`src/rtl/uart_tx_device_if.sv`:
```
// uart_tx_device_if: single-cycle device bus between the core and the UART transmitter.
interface uart_tx_device_if;
  logic        dev_req_i;
  logic        dev_we_i;
  logic [3:0]  dev_be_i;
  logic [31:0] dev_addr_i;
  logic [31:0] dev_wdata_i;
  logic        dev_rvalid_o;
  logic [31:0] dev_rdata_o;
  logic        dev_err_o;
  modport master (
    output dev_req_i, dev_we_i, dev_be_i, dev_addr_i, dev_wdata_i,
    input  dev_rvalid_o, dev_rdata_o, dev_err_o
  );
  modport slave (
    input  dev_req_i, dev_we_i, dev_be_i, dev_addr_i, dev_wdata_i,
    output dev_rvalid_o, dev_rdata_o, dev_err_o
  );
endinterface

```
`src/rtl/uart_tx_device.sv`:
```
// uart_tx_device: memory-mapped 8N1 UART transmitter with byte FIFO, programmable bit time and TX-done interrupt.
module uart_tx_device #(
  parameter int          FifoDepth   = 8,
  parameter logic [15:0] ClkDivReset = 16'd868
) (
  input  logic            clk_i,
  input  logic            rst_ni,
  uart_tx_device_if.slave dev,
  output logic            uart_tx_o,
  output logic            irq_o
);
  localparam int AW = $clog2(FifoDepth);
  typedef enum logic [1:0] {IDLE, START, DATA, STOP} state_e;
  state_e      state_q;
  logic [7:0]  mem_q [FifoDepth];
  logic [AW:0] wptr_q, rptr_q;
  logic [15:0] clkdiv_q, cnt_q, div_m1;
  logic [7:0]  sh_q;
  logic [2:0]  idx_q;
  logic        ovf_q, irq_en_q, tx_q, irq_q, rvalid_q, err_q;
  logic [31:0] rdata_q, rdata_d;
  logic [9:0]  off;
  logic        hit_tx, hit_st, hit_div, hit_ctrl, bad, wr, rd, tx_wr, push, pop, full, empty, busy;
  logic        unused_ok;
  assign off      = dev.dev_addr_i[9:0];
  assign hit_tx   = off == 10'h000;
  assign hit_st   = off == 10'h004;
  assign hit_div  = off == 10'h008;
  assign hit_ctrl = off == 10'h00C;
  assign bad      = ~(hit_tx | hit_st | hit_div | hit_ctrl);
  assign wr       = dev.dev_req_i & dev.dev_we_i & ~bad;
  assign rd       = dev.dev_req_i & ~dev.dev_we_i;
  assign empty    = wptr_q == rptr_q;
  assign full     = (wptr_q[AW] != rptr_q[AW]) && (wptr_q[AW-1:0] == rptr_q[AW-1:0]);
  assign busy     = state_q != IDLE;
  // Full is taken from the registered pointers, so a same-cycle pop never makes room for a push.
  assign tx_wr    = wr & hit_tx & dev.dev_be_i[0];
  assign push     = tx_wr & ~full;
  assign pop      = ~busy & ~empty;
  assign div_m1   = (clkdiv_q == 16'd0) ? 16'd0 : clkdiv_q - 16'd1;
  assign rdata_d  = !rd      ? 32'd0 :
                    hit_st   ? {28'd0, ovf_q, busy, empty, full} :
                    hit_div  ? {16'd0, clkdiv_q} :
                    hit_ctrl ? {31'd0, irq_en_q} : 32'd0;
  assign unused_ok = ^{dev.dev_addr_i[31:10], dev.dev_wdata_i[31:16], dev.dev_be_i[3:2]};
  always_ff @(posedge clk_i)
    if (push) mem_q[wptr_q[AW-1:0]] <= dev.dev_wdata_i[7:0];
  always_ff @(posedge clk_i or negedge rst_ni)
    if (!rst_ni) begin
      rvalid_q <= 1'b0;
      rdata_q  <= '0;
      err_q    <= 1'b0;
      irq_q    <= 1'b0;
      wptr_q   <= '0;
      rptr_q   <= '0;
      ovf_q    <= 1'b0;
      clkdiv_q <= ClkDivReset;
      irq_en_q <= 1'b0;
    end else begin
      rvalid_q <= dev.dev_req_i;
      rdata_q  <= rdata_d;
      err_q    <= dev.dev_req_i & bad;
      irq_q    <= irq_en_q & empty & ~busy;
      if (push) wptr_q <= wptr_q + (AW+1)'(1);
      if (pop) rptr_q <= rptr_q + (AW+1)'(1);
      if (tx_wr & full) ovf_q <= 1'b1;
      else if (wr & hit_st & dev.dev_be_i[0] & dev.dev_wdata_i[3]) ovf_q <= 1'b0;
      if (wr & hit_div & dev.dev_be_i[0]) clkdiv_q[7:0] <= dev.dev_wdata_i[7:0];
      if (wr & hit_div & dev.dev_be_i[1]) clkdiv_q[15:8] <= dev.dev_wdata_i[15:8];
      if (wr & hit_ctrl & dev.dev_be_i[0]) irq_en_q <= dev.dev_wdata_i[0];
    end
  // Every bit reloads the counter from CLKDIV, so a new divider only takes effect at a bit boundary.
  always_ff @(posedge clk_i or negedge rst_ni)
    if (!rst_ni) begin
      state_q <= IDLE;
      cnt_q   <= '0;
      sh_q    <= '0;
      idx_q   <= '0;
      tx_q    <= 1'b1;
    end else begin
      case (state_q)
        IDLE: if (pop) begin
          state_q <= START;
          sh_q    <= mem_q[rptr_q[AW-1:0]];
          tx_q    <= 1'b0;
          cnt_q   <= div_m1;
        end
        START: if (cnt_q == 16'd0) begin
          state_q <= DATA;
          tx_q    <= sh_q[0];
          sh_q    <= sh_q >> 1;
          idx_q   <= '0;
          cnt_q   <= div_m1;
        end else cnt_q <= cnt_q - 16'd1;
        DATA: if (cnt_q == 16'd0) begin
          cnt_q <= div_m1;
          if (idx_q == 3'd7) begin
            state_q <= STOP;
            tx_q    <= 1'b1;
          end else begin
            tx_q  <= sh_q[0];
            sh_q  <= sh_q >> 1;
            idx_q <= idx_q + 3'd1;
          end
        end else cnt_q <= cnt_q - 16'd1;
        STOP: if (cnt_q == 16'd0) state_q <= IDLE;
              else cnt_q <= cnt_q - 16'd1;
        default: state_q <= IDLE;
      endcase
    end
  assign uart_tx_o        = tx_q;
  assign irq_o            = irq_q;
  assign dev.dev_rvalid_o = rvalid_q;
  assign dev.dev_rdata_o  = rdata_q;
  assign dev.dev_err_o    = err_q;
endmodule

```
`src/flat_wrapper.sv`:
```
// flat-port wrapper written by rule: the top's interface ports become plain ports
module uart_tx_device_flat 
#(
  parameter int          FifoDepth   = 8,
  parameter logic [15:0] ClkDivReset = 16'd868
)
  (clk_i, rst_ni, uart_tx_o, irq_o, dev_dev_req_i, dev_dev_we_i, dev_dev_be_i, dev_dev_addr_i, dev_dev_wdata_i, dev_dev_rvalid_o, dev_dev_rdata_o, dev_dev_err_o);
  uart_tx_device_if dev_i ();
  input  logic clk_i;
  input  logic rst_ni;
  output logic uart_tx_o;
  output logic irq_o;
  input wire logic [$bits(dev_i.dev_req_i)-1:0] dev_dev_req_i;
  input wire logic [$bits(dev_i.dev_we_i)-1:0] dev_dev_we_i;
  input wire logic [$bits(dev_i.dev_be_i)-1:0] dev_dev_be_i;
  input wire logic [$bits(dev_i.dev_addr_i)-1:0] dev_dev_addr_i;
  input wire logic [$bits(dev_i.dev_wdata_i)-1:0] dev_dev_wdata_i;
  output wire logic [$bits(dev_i.dev_rvalid_o)-1:0] dev_dev_rvalid_o;
  output wire logic [$bits(dev_i.dev_rdata_o)-1:0] dev_dev_rdata_o;
  output wire logic [$bits(dev_i.dev_err_o)-1:0] dev_dev_err_o;
  assign dev_i.dev_req_i = dev_dev_req_i;
  assign dev_i.dev_we_i = dev_dev_we_i;
  assign dev_i.dev_be_i = dev_dev_be_i;
  assign dev_i.dev_addr_i = dev_dev_addr_i;
  assign dev_i.dev_wdata_i = dev_dev_wdata_i;
  assign dev_dev_rvalid_o = dev_i.dev_rvalid_o;
  assign dev_dev_rdata_o = dev_i.dev_rdata_o;
  assign dev_dev_err_o = dev_i.dev_err_o;
  uart_tx_device #(.FifoDepth(FifoDepth), .ClkDivReset(ClkDivReset)) u_core (.clk_i(clk_i), .rst_ni(rst_ni), .dev(dev_i), .uart_tx_o(uart_tx_o), .irq_o(irq_o));
endmodule
```
`config.mk`:
```
export PLATFORM = asap7
export DESIGN_NAME = uart_tx_device_flat
export DESIGN_NICKNAME = d
export VERILOG_FILES = /design/src/rtl/uart_tx_device_if.sv /design/src/rtl/uart_tx_device.sv /design/src/flat_wrapper.sv
export SDC_FILE = /design/constraint.sdc
export NUM_CORES = 1
export LEC_CHECK = 0
export BUFFER_PORTS_ARGS = -buffer_cell BUFx2_ASAP7_75t_R
export CORE_ASPECT_RATIO = 0.5
export CORE_UTILIZATION = 60
export CORNER = BC
export CTS_BUF_LIST = BUFx2_ASAP7_75t_R
export DETAILED_ROUTE_END_ITERATION = 8
export GPL_ROUTABILITY_DRIVEN = 0
export PLACE_DENSITY = 0.81
export SLEW_MARGIN = 20
export SYNTH_ARGS = -nofsm -noshare
export SYNTH_HDL_FRONTEND = slang
export SYNTH_SLANG_ARGS = --single-unit
```
`constraint.sdc`:
```
# times in ps, capacitances in fF
create_clock -name clk_i -period 280 [get_ports clk_i]
set_clock_uncertainty 20 [all_clocks]
set_input_delay 14 -clock clk_i [delete_from_list [all_inputs] [get_ports clk_i]]
set_output_delay 14 -clock clk_i [all_outputs]
set_load 1 [all_outputs]
```
==> results by group, run 1 <==
Clocking
  – Cell at the root of the clock tree: BUFx2
  – Clk sinks: 139
  – Clk slew on worst S/H paths: 28 ps
  – CTS tree: built
  – H-Tree Depth: 4
  – Clock latency on the worst-skew pair: 62 ps
  – Max Root-Sink Buffers: 2
  – Post_cts resized: 0
  – Num CTS Buffers: 17

Pwr
  – VDD IR-drop max: 3.34 mV
  – Register share of total power: 54.9%
  – Tot Pwr: 1.20 mW
  – Switch Pwr: 0.365 mW
  – Switching Share: 30.4%
  – LEAKAGE: 83.2 nW
  – Combinational Power Share: 10.7%
  – Internal power: 0.836 mW
  – Clock power frac: 34.4%
  – PwrDens: 9280 nW/µm²

Yosys
  – Ranking of synthesized cells by area: DFFASRHQNx1 (25%), DFFHQNx1 (17%), NAND2x1 (8.9%)
  – Seq/Total Area, Yosys: 42.1%
  – Post-synthesis sequential element count: 139
  – Ys flop type: DFFASRHQNx1
  – Post-Syn Area: 112 µm²
  – Post-Syn Area per Cell: 0.141 µm²
  – Cell variety after synth: 42
  – Yosys top cell area share: 25.4%
  – Asr flop ratio synth: 54.0%
  – Synth Warn #: 1
  – Synth area leader: DFFASRHQNx1
  – Synth Instances: 793

Global route
  – Overflow after GRT: 0
  – Number of global-route vias before repair: 7450
  – Largest net degree at the start of global routing: 69
  – First-pass GRT wire length: 3.56 mm
  – Total GRT Usage: 11.0%

Finish
  – P&R area growth vs syn: 15.9%
  – Most frequent cells in the layout: BUFx2 (206), NAND2x1 (114), INVx1 (83)
  – Share of cells above drive strength 1: 42.6%
  – Nets: 1114
  – Diode count: 0
  – Layout Cells excl Fill: 1125
  – Footprint of the multi-input gates: 53.6 µm²
  – Commonest non-fill, non-tap cell in the layout: BUFx2
  – Fillers: 832
  – FF+latch area: 47.1 µm²

Floorplan
  – Chip Height: 11.7 µm
  – Core area: 182 µm²
  – Initial Utilization: 61.5%
  – Std-Cell Rows: 35
  – Die area: 248 µm²
  – Die width: 21.3 µm
  – IO Count: 108

Worst setup path
  – Slowest stage cell, crit path: DFFASRHQNx1
  – CP arrival: 302 ps
  – Crit. End Element: flip-flop
  – Worst path required time: 307 ps
  – CP cell instances: AND4x1 > AND5x2 > MAJx2 > BUFx3 > AO31x2 > OA31x2
  – Critical path fanouts, max: 14
  – Startpoint Class: flip-flop
  – Delay of the slowest critical-path stage: 54 ps
  – WS Path Type: flip-flop to flip-flop
  – Buffers and inverters on the worst path: 1
  – Largest delay share family, worst path: simple AND/OR/NAND/NOR gates

STA
  – Worst-Margin Slew: 182 ps
  – Final Hold Vio Count: 0
  – Final WS setup: 4.83 ps
  – Pins Over Slew Limit: 0
  – Final setup fails: 0
  – Fin crit share: 98.3%
  – TNS Setup: 0 ps
  – Unrepaired setup endpoints after global routing: no
  – Fmax: 3630 MHz
  – Max-slew headroom: 43.1%
  – Final hold slack: 4.86 ps
  – Crit path time final: 275 ps

Detailed routing
  – DRC errors left: 0
  – Number of DRC markers in iteration 0: 183
  – M2 WL: 778 µm
  – DR pass1 iterations: 4
  – M3 wire len: 1.13 mm
  – Vias: 8100
  – Wire per inst: 1.96 µm
  – Post-route ant nets: 0
  – Via density: 7.20
  – M4 wire length: 222 µm
  – DRT Wirelength: 2.20 mm

Hold path
  – Hold Crit Class: input port to flip-flop

Place
  – Dpl cells: 955
  – Worst slack, placed: 12.4 ps
  – Detailed placement HPWL: 1.39 mm
  – # port buffers: 51

Status
  – Status: finished clean

Job
  – MaxCap Viol Count: 0
-- layout make-up --
type	count	share of cell area, %
Clock buffer	20	1.13
Tie cell	91	3.07
Inverter	82	2.77
Multi-Input combinational cell	490	41.4
Timing Repair Buffer	221	13.0
Sequential cell	139	36.4
Clock inverter	12	0.732
Tap cell	70	1.58
-- cell families (layout without fill, tap and decap cells) --
kind of cell | after synthesis | count (layout) | share of synthesized area [%]
simple gates | 273 | 274 | 23.2
compound gates | 188 | 188 | 20.6
buf+inv | 163 | 335 | 9.98
flops | 139 | 139 | 42.1
xor+xnor | 27 | 27 | 3.87
other cells | 2 | 91 | 0.0783
fa+ha+maj | 1 | 1 | 0.117
-- path summary, 6_finish.rpt --
| kind | start | endpoint | slack [ps] | cells past startpoint |
|---|---|---|---|---|
| setup / recovery | u_core.cnt_q[8] | u_core.sh_q[2] | 5 | 6 |
| setup reg to reg | u_core.cnt_q[8] | u_core.sh_q[2] | 5 | 6 |
| min in group asynchronous | rst_ni | u_core.clkdiv_q[7] | 8 | 7 |
| hold / removal | dev_dev_wdata_i[6] | u_core.mem_q[3][6] | 5 | 6 |
| hold reg to reg | u_core.mem_q[1][7] | u_core.mem_q[1][7] | 26 | 2 |
| max in group asynchronous | rst_ni | u_core.rptr_q[1] | 166 | 8 |
-- sequential cells by signal, indices dropped and copies added (netlist names) --
| name | flops |
|---|---|
| u_core.idx_q | 3 |
| u_core.rptr_q | 4 |
| u_core.irq_o | 1 |
| u_core.ovf_q | 1 |
| u_core.dev.dev_rdata_o | 16 |
| u_core.clkdiv_q | 16 |
| u_core.dev.dev_err_o | 1 |
| u_core.cnt_q | 16 |
| u_core.irq_en_q | 1 |
| u_core.dev.dev_rvalid_o | 1 |
| u_core.sh_q | 8 |
| u_core.state_q | 2 |
| u_core.mem_q | 64 |
| u_core.uart_tx_o | 1 |
| u_core.wptr_q | 4 |
-- synth_stat cells, types with 6 or more instances --
master / count
AND5x1: 8
OR2x2: 7
AO221x1: 6
AOI21x1: 6
DFFASRHQNx1: 75
AO31x2: 9
OR5x1: 8
OA21x2: 79
OAI22x1: 7
NAND2x1: 114
DFFHQNx1: 64
BUFx2: 61
AND4x1: 14
OA211x2: 35
XNOR2x2: 20
OR4x2: 6
XOR2x2: 7
BUFx6f: 11
OA31x2: 8
OAI21x1: 10
OR3x1: 20
AND3x1: 24
NOR2x1: 42
INVx1: 82
AND2x2: 15
AO21x1: 18
-- tightest hold or removal path, cell delays in order --
cell and delay (ps):
BUFx2 10, BUFx2 12, BUFx2 12, BUFx2 12, BUFx2 19, OA21x2 19
-- stage by stage --
| step | cell area [µm²] | util [%] |
|---|---|---|
| after detailed placement | 117 | 64.3 |
| after global placement | 117 | 64.3 |
| after global routing | 129 | 71.3 |
| final | 129 | 71.3 |
| after floorplan | 116 | - |
| after CTS | 129 | 71.1 |
-- per-layer routing --
metal,vias up,share of wire (%),global-route usage (%)
M7,-,0,0
M4,80,10,2.77
M6,0,0,0
M2,4419,35,24.5
M5,0,3.2,2.97
M1,3067,-,-
M3,534,51,23.5
-- power groups by stage --
| stage | clock, mW | sequential [mW] | combinational, mW |
|---|---|---|---|
| floorplan | 0 | 0.685 | 0.0647 |
| global placement | 0 | 0.684 | 0.0877 |
| detailed placement | 0 | 0.684 | 0.0890 |
| CTS | 0.412 | 0.660 | 0.121 |
| global route | 0.435 | 0.660 | 0.134 |
| finish | 0.414 | 0.660 | 0.128 |
-- timing repair --
item	4_1_cts	5_1_grt
hold endpoints to repair	149	0
hold buffers	135	0
setup buffers	0	2
setup endpoints to repair	0	3
Power figures use the tool's default switching activity.
==> inputs of run 2 (changes only) <==
- HOLD_SLACK_MARGIN: not set -> 10.0
- SLEW_MARGIN: 20 -> not set
==> run 2 against run 1 <==
Compared with the run above: power up 1.1%; critical endpoint is now u_core.sh_q[0]; combinational power up 7%; setup slack worse by 3.3 ps; utilization up 1.3 points; clock-buffer cell count unchanged; final cell count up 2.8%; maximum frequency down 1.2%; worst hold slack better by 10 ps; first-iteration DRC count up 23%.
==> results by group, run 2 (same netlist as run 1, synthesis figures left out) <==
STA
  – Final hold slack: 15.1 ps (+10.2 ps)
  – Fmax: 3590 MHz (-1.2%)
  – Max-slew headroom: 57.7% (+15 points)
  – Crit path time final: 279 ps (+3.34 ps)
  – Final Hold Vio Count: 0 (unchanged)
  – Worst-Margin Slew: 135 ps (-47.0 ps)
  – Final setup fails: 0 (unchanged)
  – Pins Over Slew Limit: 0 (unchanged)
  – Fin crit share: 99.5% (+1.2 points)

Place
  – # port buffers: 51 (unchanged)
  – Dpl cells: 955 (unchanged)
  – Post-DP Area: 117 µm² (unchanged)
  – Detailed placement HPWL: 1.39 mm (unchanged)

Clocking
  – Clk slew on worst S/H paths: 31 ps (+3 ps)
  – Max Root-Sink Buffers: 2 (unchanged)
  – Cell at the root of the clock tree: BUFx2
  – Num CTS Buffers: 17 (unchanged)
  – H-Tree Depth: 4 (unchanged)
  – Clk sinks: 139 (unchanged)
  – CTS tree: built
  – Clock latency on the worst-skew pair: 64 ps (+2 ps)

Detailed routing
  – M4 wire length: 236 µm (+6.3%)
  – M3 wire len: 1.27 mm (+12%)
  – DR pass1 iterations: 4 (unchanged)
  – Wire per inst: 2.05 µm (+4.7%)
  – Post-route ant nets: 0 (unchanged)
  – Number of DRC markers in iteration 0: 225 (+23%)
  – Via density: 7.22 (+0.28%)
  – M2 WL: 801 µm (+3.0%)
  – DRT Wirelength: 2.37 mm (+7.7%)
  – Vias: 8354 (+3.1%)
  – DRC errors left: 0 (unchanged)

Worst setup path
  – Worst path required time: 308 ps (about the same)
  – Startpoint Class: flip-flop
  – CP arrival: 307 ps (+4 ps)
  – Critical path fanouts, max: 14 (unchanged)
  – WS Path Type: flip-flop to flip-flop
  – Crit. End Element: flip-flop

Job
  – MaxCap Viol Count: 0 (unchanged)

Floorplan
  – Core area: 182 µm² (unchanged)
  – Die area: 248 µm² (unchanged)
  – Die width: 21.3 µm (unchanged)
  – Std-Cell Rows: 35 (unchanged)
  – IO Count: 108 (unchanged)
  – Initial Utilization: 61.5% (unchanged)
  – Chip Height: 11.7 µm (unchanged)

Finish
  – P&R area growth vs syn: 18.0%
  – Number of flip-flops in the largest register: 64 (unchanged)
  – Most frequent cells in the layout: BUFx2 (238), NAND2x1 (114), INVx1 (83)
  – Post-route cell area: 132 µm² (+1.8%)
  – Layout Utilization: 72.6% (+1.3 points)
  – Commonest non-fill, non-tap cell in the layout: BUFx2
  – Nets: 1146 (+2.9%)
  – Diode count: 0 (unchanged)
  – Layout Cells excl Fill: 1157 (+2.8%)
  – Share of cells above drive strength 1: 44.3% (+1.7 points)

Pwr
  – VDD IR-drop max: 3.44 mV (+3.3%)
  – PwrDens: 9220 nW/µm² (-0.66%)
  – LEAKAGE: 85.2 nW (+2.4%)

Global route
  – Total GRT Usage: 11.8% (+0.74 points)
  – Overflow after GRT: 0 (unchanged)
  – Number of global-route vias before repair: 7669 (+2.9%)
  – First-pass GRT wire length: 3.75 mm (+5.4%)
  – Largest net degree at the start of global routing: 69 (unchanged)

Hold path
  – Hold Crit Class: input port to flip-flop

Status
  – Status: finished clean
[run 2: path summary, 6_finish.rpt]
| path | cells after the start | slack (ps) | endpoint | startpoint |
|---|---|---|---|---|
| worst max-delay path | 6 | 1 | u_core.sh_q[0] | u_core.cnt_q[2] |
| worst min-delay path | 7 | 15 | u_core.clkdiv_q[1] | dev_dev_wdata_i[1] |
| worst max register to register | 6 | 1 | u_core.sh_q[0] | u_core.cnt_q[2] |
| worst min register to register | 2 | 26 | u_core.mem_q[1][7] | u_core.mem_q[1][7] |
| max in group asynchronous | 10 | 111 | u_core.dev.dev_rdata_o[10] | rst_ni |
| min in group asynchronous | 9 | 20 | u_core.irq_o | rst_ni |
[run 2: per-layer routing]
layer | vias up | share of wire (%) | track usage [%]
M1 | 3131 | - | -
M2 | 4536 | 34 | 25.1
M3 | 601 | 54 | 26.4
M4 | 86 | 10 | 2.80
M5 | 0 | 2.7 | 2.78
M6 | 0 | 0 | 0
M7 | - | 0 | 0
[run 2: cell type report]
class,count,area (µm²)
sequential,139,47.1
tie,91,3.98
inverter,82,3.59
timing repair buffer,253,19.1
clock inverter,12,0.948
fill,818,49.8
multi-input combinational,490,53.6
clock buffer,20,1.46
tap,70,2.04
[run 2: report_power, final]
group	total, mW	leakage, nW	internal [mW]	switching (mW)
combinational	0.137	66.9	0.0687	0.0677
clock	0.418	1.54	0.121	0.298
sequential	0.660	16.8	0.652	0.00810
[run 2: metrics by stage]
stage,power [mW],setup slack (ps),TNS [ps]
after global routing,1.24,-0.218,-0.218
after floorplan,0.749,21.7,0
after detailed placement,0.773,12.4,0
after global placement,0.772,15.1,0
after CTS,1.20,5.79,0
final,1.21,1.49,0
[run 2: critical path, cell delays in order, from the launching register on]
cell and delay [ps]:
DFFASRHQNx1 54, AND5x2 32, AND5x2 32, MAJx2 27, BUFx3 27, NAND3x1 33
OA31x2 29
[run 2: what timing repair did]
action | CTS | global route
setup endpoints to repair | 0 | 3
endpoints found under the hold margin | 178 | 0
hold buffers | 167 | 0
gates resized for setup | 0 | 0
setup buffers | 0 | 2
==> inputs of run 3 (changes only) <==
- GPL_TIMING_DRIVEN: not set -> 0
==> run 3 against run 2 <==
Compared with the run above: wire length grew 4.8%; clock-buffer cell count shrank 3; global-route usage grew 0.53 points; clock power grew 1%; utilization grew 2.4 points; setup slack gained 6.2 ps; final cell count grew 3.6%; critical path type unchanged; non-clock buffer count grew 43; critical path depth grew 2; worst hold slack gained 1.2 ps; first-iteration DRC count grew 5.3%.
==> results by group, run 3 (same netlist as run 1, synthesis figures left out) <==
Finish
  – Layout Utilization: 75.0% (+2.4 points)
  – Nets: 1188 (+3.7%)
  – Share of cells above drive strength 1: 46.3% (+2.1 points)
  – Post-route cell area: 136 µm² (+3.3%)
  – Diode count: 0 (unchanged)
  – Number of flip-flops in the largest register: 64 (unchanged)
  – Layout Cells excl Fill: 1199 (+3.6%)
  – Commonest non-fill, non-tap cell in the layout: BUFx2
  – P&R area growth vs syn: 21.9%
  – Fillers: 855 (+4.5%)
  – FF+latch area: 47.1 µm² (unchanged)
  – Footprint of the multi-input gates: 53.4 µm² (-0.30%)
  – Most frequent cells in the layout: BUFx2 (280), NAND2x1 (114), INVx1 (84)

Pwr
  – Switch Pwr: 0.385 mW (+3.1%)
  – Clock power frac: 34.7% (+0.3 points)
  – Combinational Power Share: 11.0% (-0.2 points)
  – Register share of total power: 54.3% (about the same)
  – LEAKAGE: 92.1 nW (+8.1%)
  – Switching Share: 31.6% (+0.82 points)
  – PwrDens: 8960 nW/µm² (-2.8%)
  – VDD IR-drop max: 3.62 mV (+5.2%)
  – Internal power: 0.835 mW (-0.75%)

Clocking
  – Max Root-Sink Buffers: 2 (unchanged)
  – Clk sinks: 139 (unchanged)
  – Cell at the root of the clock tree: BUFx2
  – Clock latency on the worst-skew pair: 62 ps (-2 ps)
  – CTS tree: built
  – Clk slew on worst S/H paths: 31 ps (about the same)
  – H-Tree Depth: 4 (unchanged)
  – Num CTS Buffers: 17 (unchanged)

STA
  – Crit path time final: 272 ps (-6.18 ps)
  – Final setup fails: 0 (unchanged)
  – Final Hold Vio Count: 0 (unchanged)
  – Fmax: 3670 MHz (+2.3%)
  – Pins Over Slew Limit: 0 (unchanged)
  – Worst-Margin Slew: 248 ps (+113 ps)
  – Unrepaired setup endpoints after global routing: no
  – Final WS setup: 7.67 ps (+6.18 ps)
  – Fin crit share: 97.3% (-2.2 points)
  – TNS Setup: 0 ps (unchanged)
  – Max-slew headroom: 22.4% (-35 points)

Worst setup path
  – Delay of the slowest critical-path stage: 43 ps (-11 ps)
  – Startpoint Class: flip-flop
  – Slowest stage cell, crit path: DFFASRHQNx1
  – WS Path Type: flip-flop to flip-flop
  – Worst path required time: 309 ps (about the same)
  – CP cell instances: BUFx2 > XNOR2x2 > AND4x1 > BUFx2 > OR5x1 > BUFx6f > BUFx6f > XOR2x2
  – Critical path fanouts, max: 10 (-4)
  – CP arrival: 301 ps (-6 ps)
  – Crit. End Element: flip-flop

Detailed routing
  – Via density: 7.14 (-1.2%)
  – Number of DRC markers in iteration 0: 237 (+5.3%)
  – DRC errors left: 0 (unchanged)
  – Wire per inst: 2.07 µm (+1.1%)
  – Vias: 8557 (+2.4%)
  – DRT Wirelength: 2.48 mm (+4.8%)
  – Post-route ant nets: 0 (unchanged)
  – DR pass1 iterations: 4 (unchanged)

Global route
  – Overflow after GRT: 0 (unchanged)
  – Number of global-route vias before repair: 7732 (+0.82%)
  – Total GRT Usage: 12.3% (+0.53 points)
  – Largest net degree at the start of global routing: 70 (+1.4%)
  – First-pass GRT wire length: 3.89 mm (+3.7%)

Place
  – Post-DP Area: 121 µm² (+3.4%)
  – Detailed placement HPWL: 1.52 mm (+9.2%)
  – # port buffers: 43 (-16%)
  – Worst slack, placed: 2.68 ps (-9.67 ps)
  – Dpl cells: 995 (+4.2%)

Floorplan
  – IO Count: 108 (unchanged)
  – Core area: 182 µm² (unchanged)
  – Chip Height: 11.7 µm (unchanged)
  – Die area: 248 µm² (unchanged)
  – Std-Cell Rows: 35 (unchanged)
  – Initial Utilization: 61.5% (unchanged)
  – Die width: 21.3 µm (unchanged)

Job
  – MaxCap Viol Count: 0 (unchanged)

Hold path
  – Hold Crit Class: input port to flip-flop

Status
  – Status: finished clean
==> run 3: changes by cell type in the layout (fill, tap and decap cells not counted), sizes merged <==
cell / delta
NAND3: -1
BUF: +40
INV: +2
CKINVDC: +1
==> run 3: critical path: cells and delay by family, from the launching register on <==
kind | cells | cell delay, ps
buffers and inverters | 4 | 82
XOR/XNOR | 2 | 54
AND/OR/NAND/NOR | 2 | 54
flip-flops | 1 | 43
==> run 3: repair_timing <==
| item | in CTS | in global routing |
|---|---|---|
| endpoints found under the setup margin | 9 | 16 |
| gates resized for setup | 0 | 2 |
| endpoints found under the hold margin | 172 | 0 |
| pin swaps | 0 | 1 |
| hold buffers | 161 | 0 |
| setup buffers | 2 | 9 |
==> run 3: power by group through the flow <==
stage | clock (mW) | combinational (mW) | sequential [mW]
6_report | 0.424 | 0.134 | 0.662
5_1_grt | 0.447 | 0.140 | 0.663
4_1_cts | 0.419 | 0.127 | 0.662
3_5_place_dp | 0 | 0.0884 | 0.687
3_3_place_gp | 0 | 0.0872 | 0.687
2_1_floorplan | 0 | 0.0647 | 0.685
==> run 3: per-layer routing <==
layer	vias to the layer above	global-route usage [%]	wire, µm
M3	702	25.8	1230
M6	0	0	0
M1	3214	-	-
M4	94	3.00	297
M5	0	3.44	93
M7	-	0	0
M2	4547	27.8	861
==> run 3: area by class of cell <==
| class | instances | share of cell area (%) |
|---|---|---|
| multi-input cells | 489 | 39.2 |
| flip-flops and latches | 139 | 34.6 |
| repair buffers | 215 | 11.6 |
| plain buffers | 81 | 5.58 |
| tie cells | 91 | 2.92 |
| inverters | 82 | 2.63 |
| well taps | 70 | 1.50 |
| clock inverters | 15 | 1.04 |
| clock buffers | 17 | 0.910 |
==> run 3: path summary, 6_finish.rpt <==
path | start | to | slack [ps] | depth (start not counted)
max reg2reg | u_core.wptr_q[2] | u_core.wptr_q[3] | 8 | 8
min | dev_dev_addr_i[7] | u_core.clkdiv_q[4] | 16 | 8
max | u_core.wptr_q[2] | u_core.wptr_q[3] | 8 | 8
min in group asynchronous | rst_ni | u_core.uart_tx_o | 24 | 9
max in group asynchronous | rst_ni | u_core.dev.dev_rdata_o[11] | 112 | 9
min reg2reg | u_core.irq_en_q | u_core.irq_o | 24 | 1
==> run 3: metrics by stage <==
stage	hold WS (ps)	power, mW
floorplan	-31.8	0.749
global placement	-1.17	0.774
detailed placement	-1.22	0.775
CTS	11.5	1.21
global route	12.0	1.25
finish	16.2	1.22
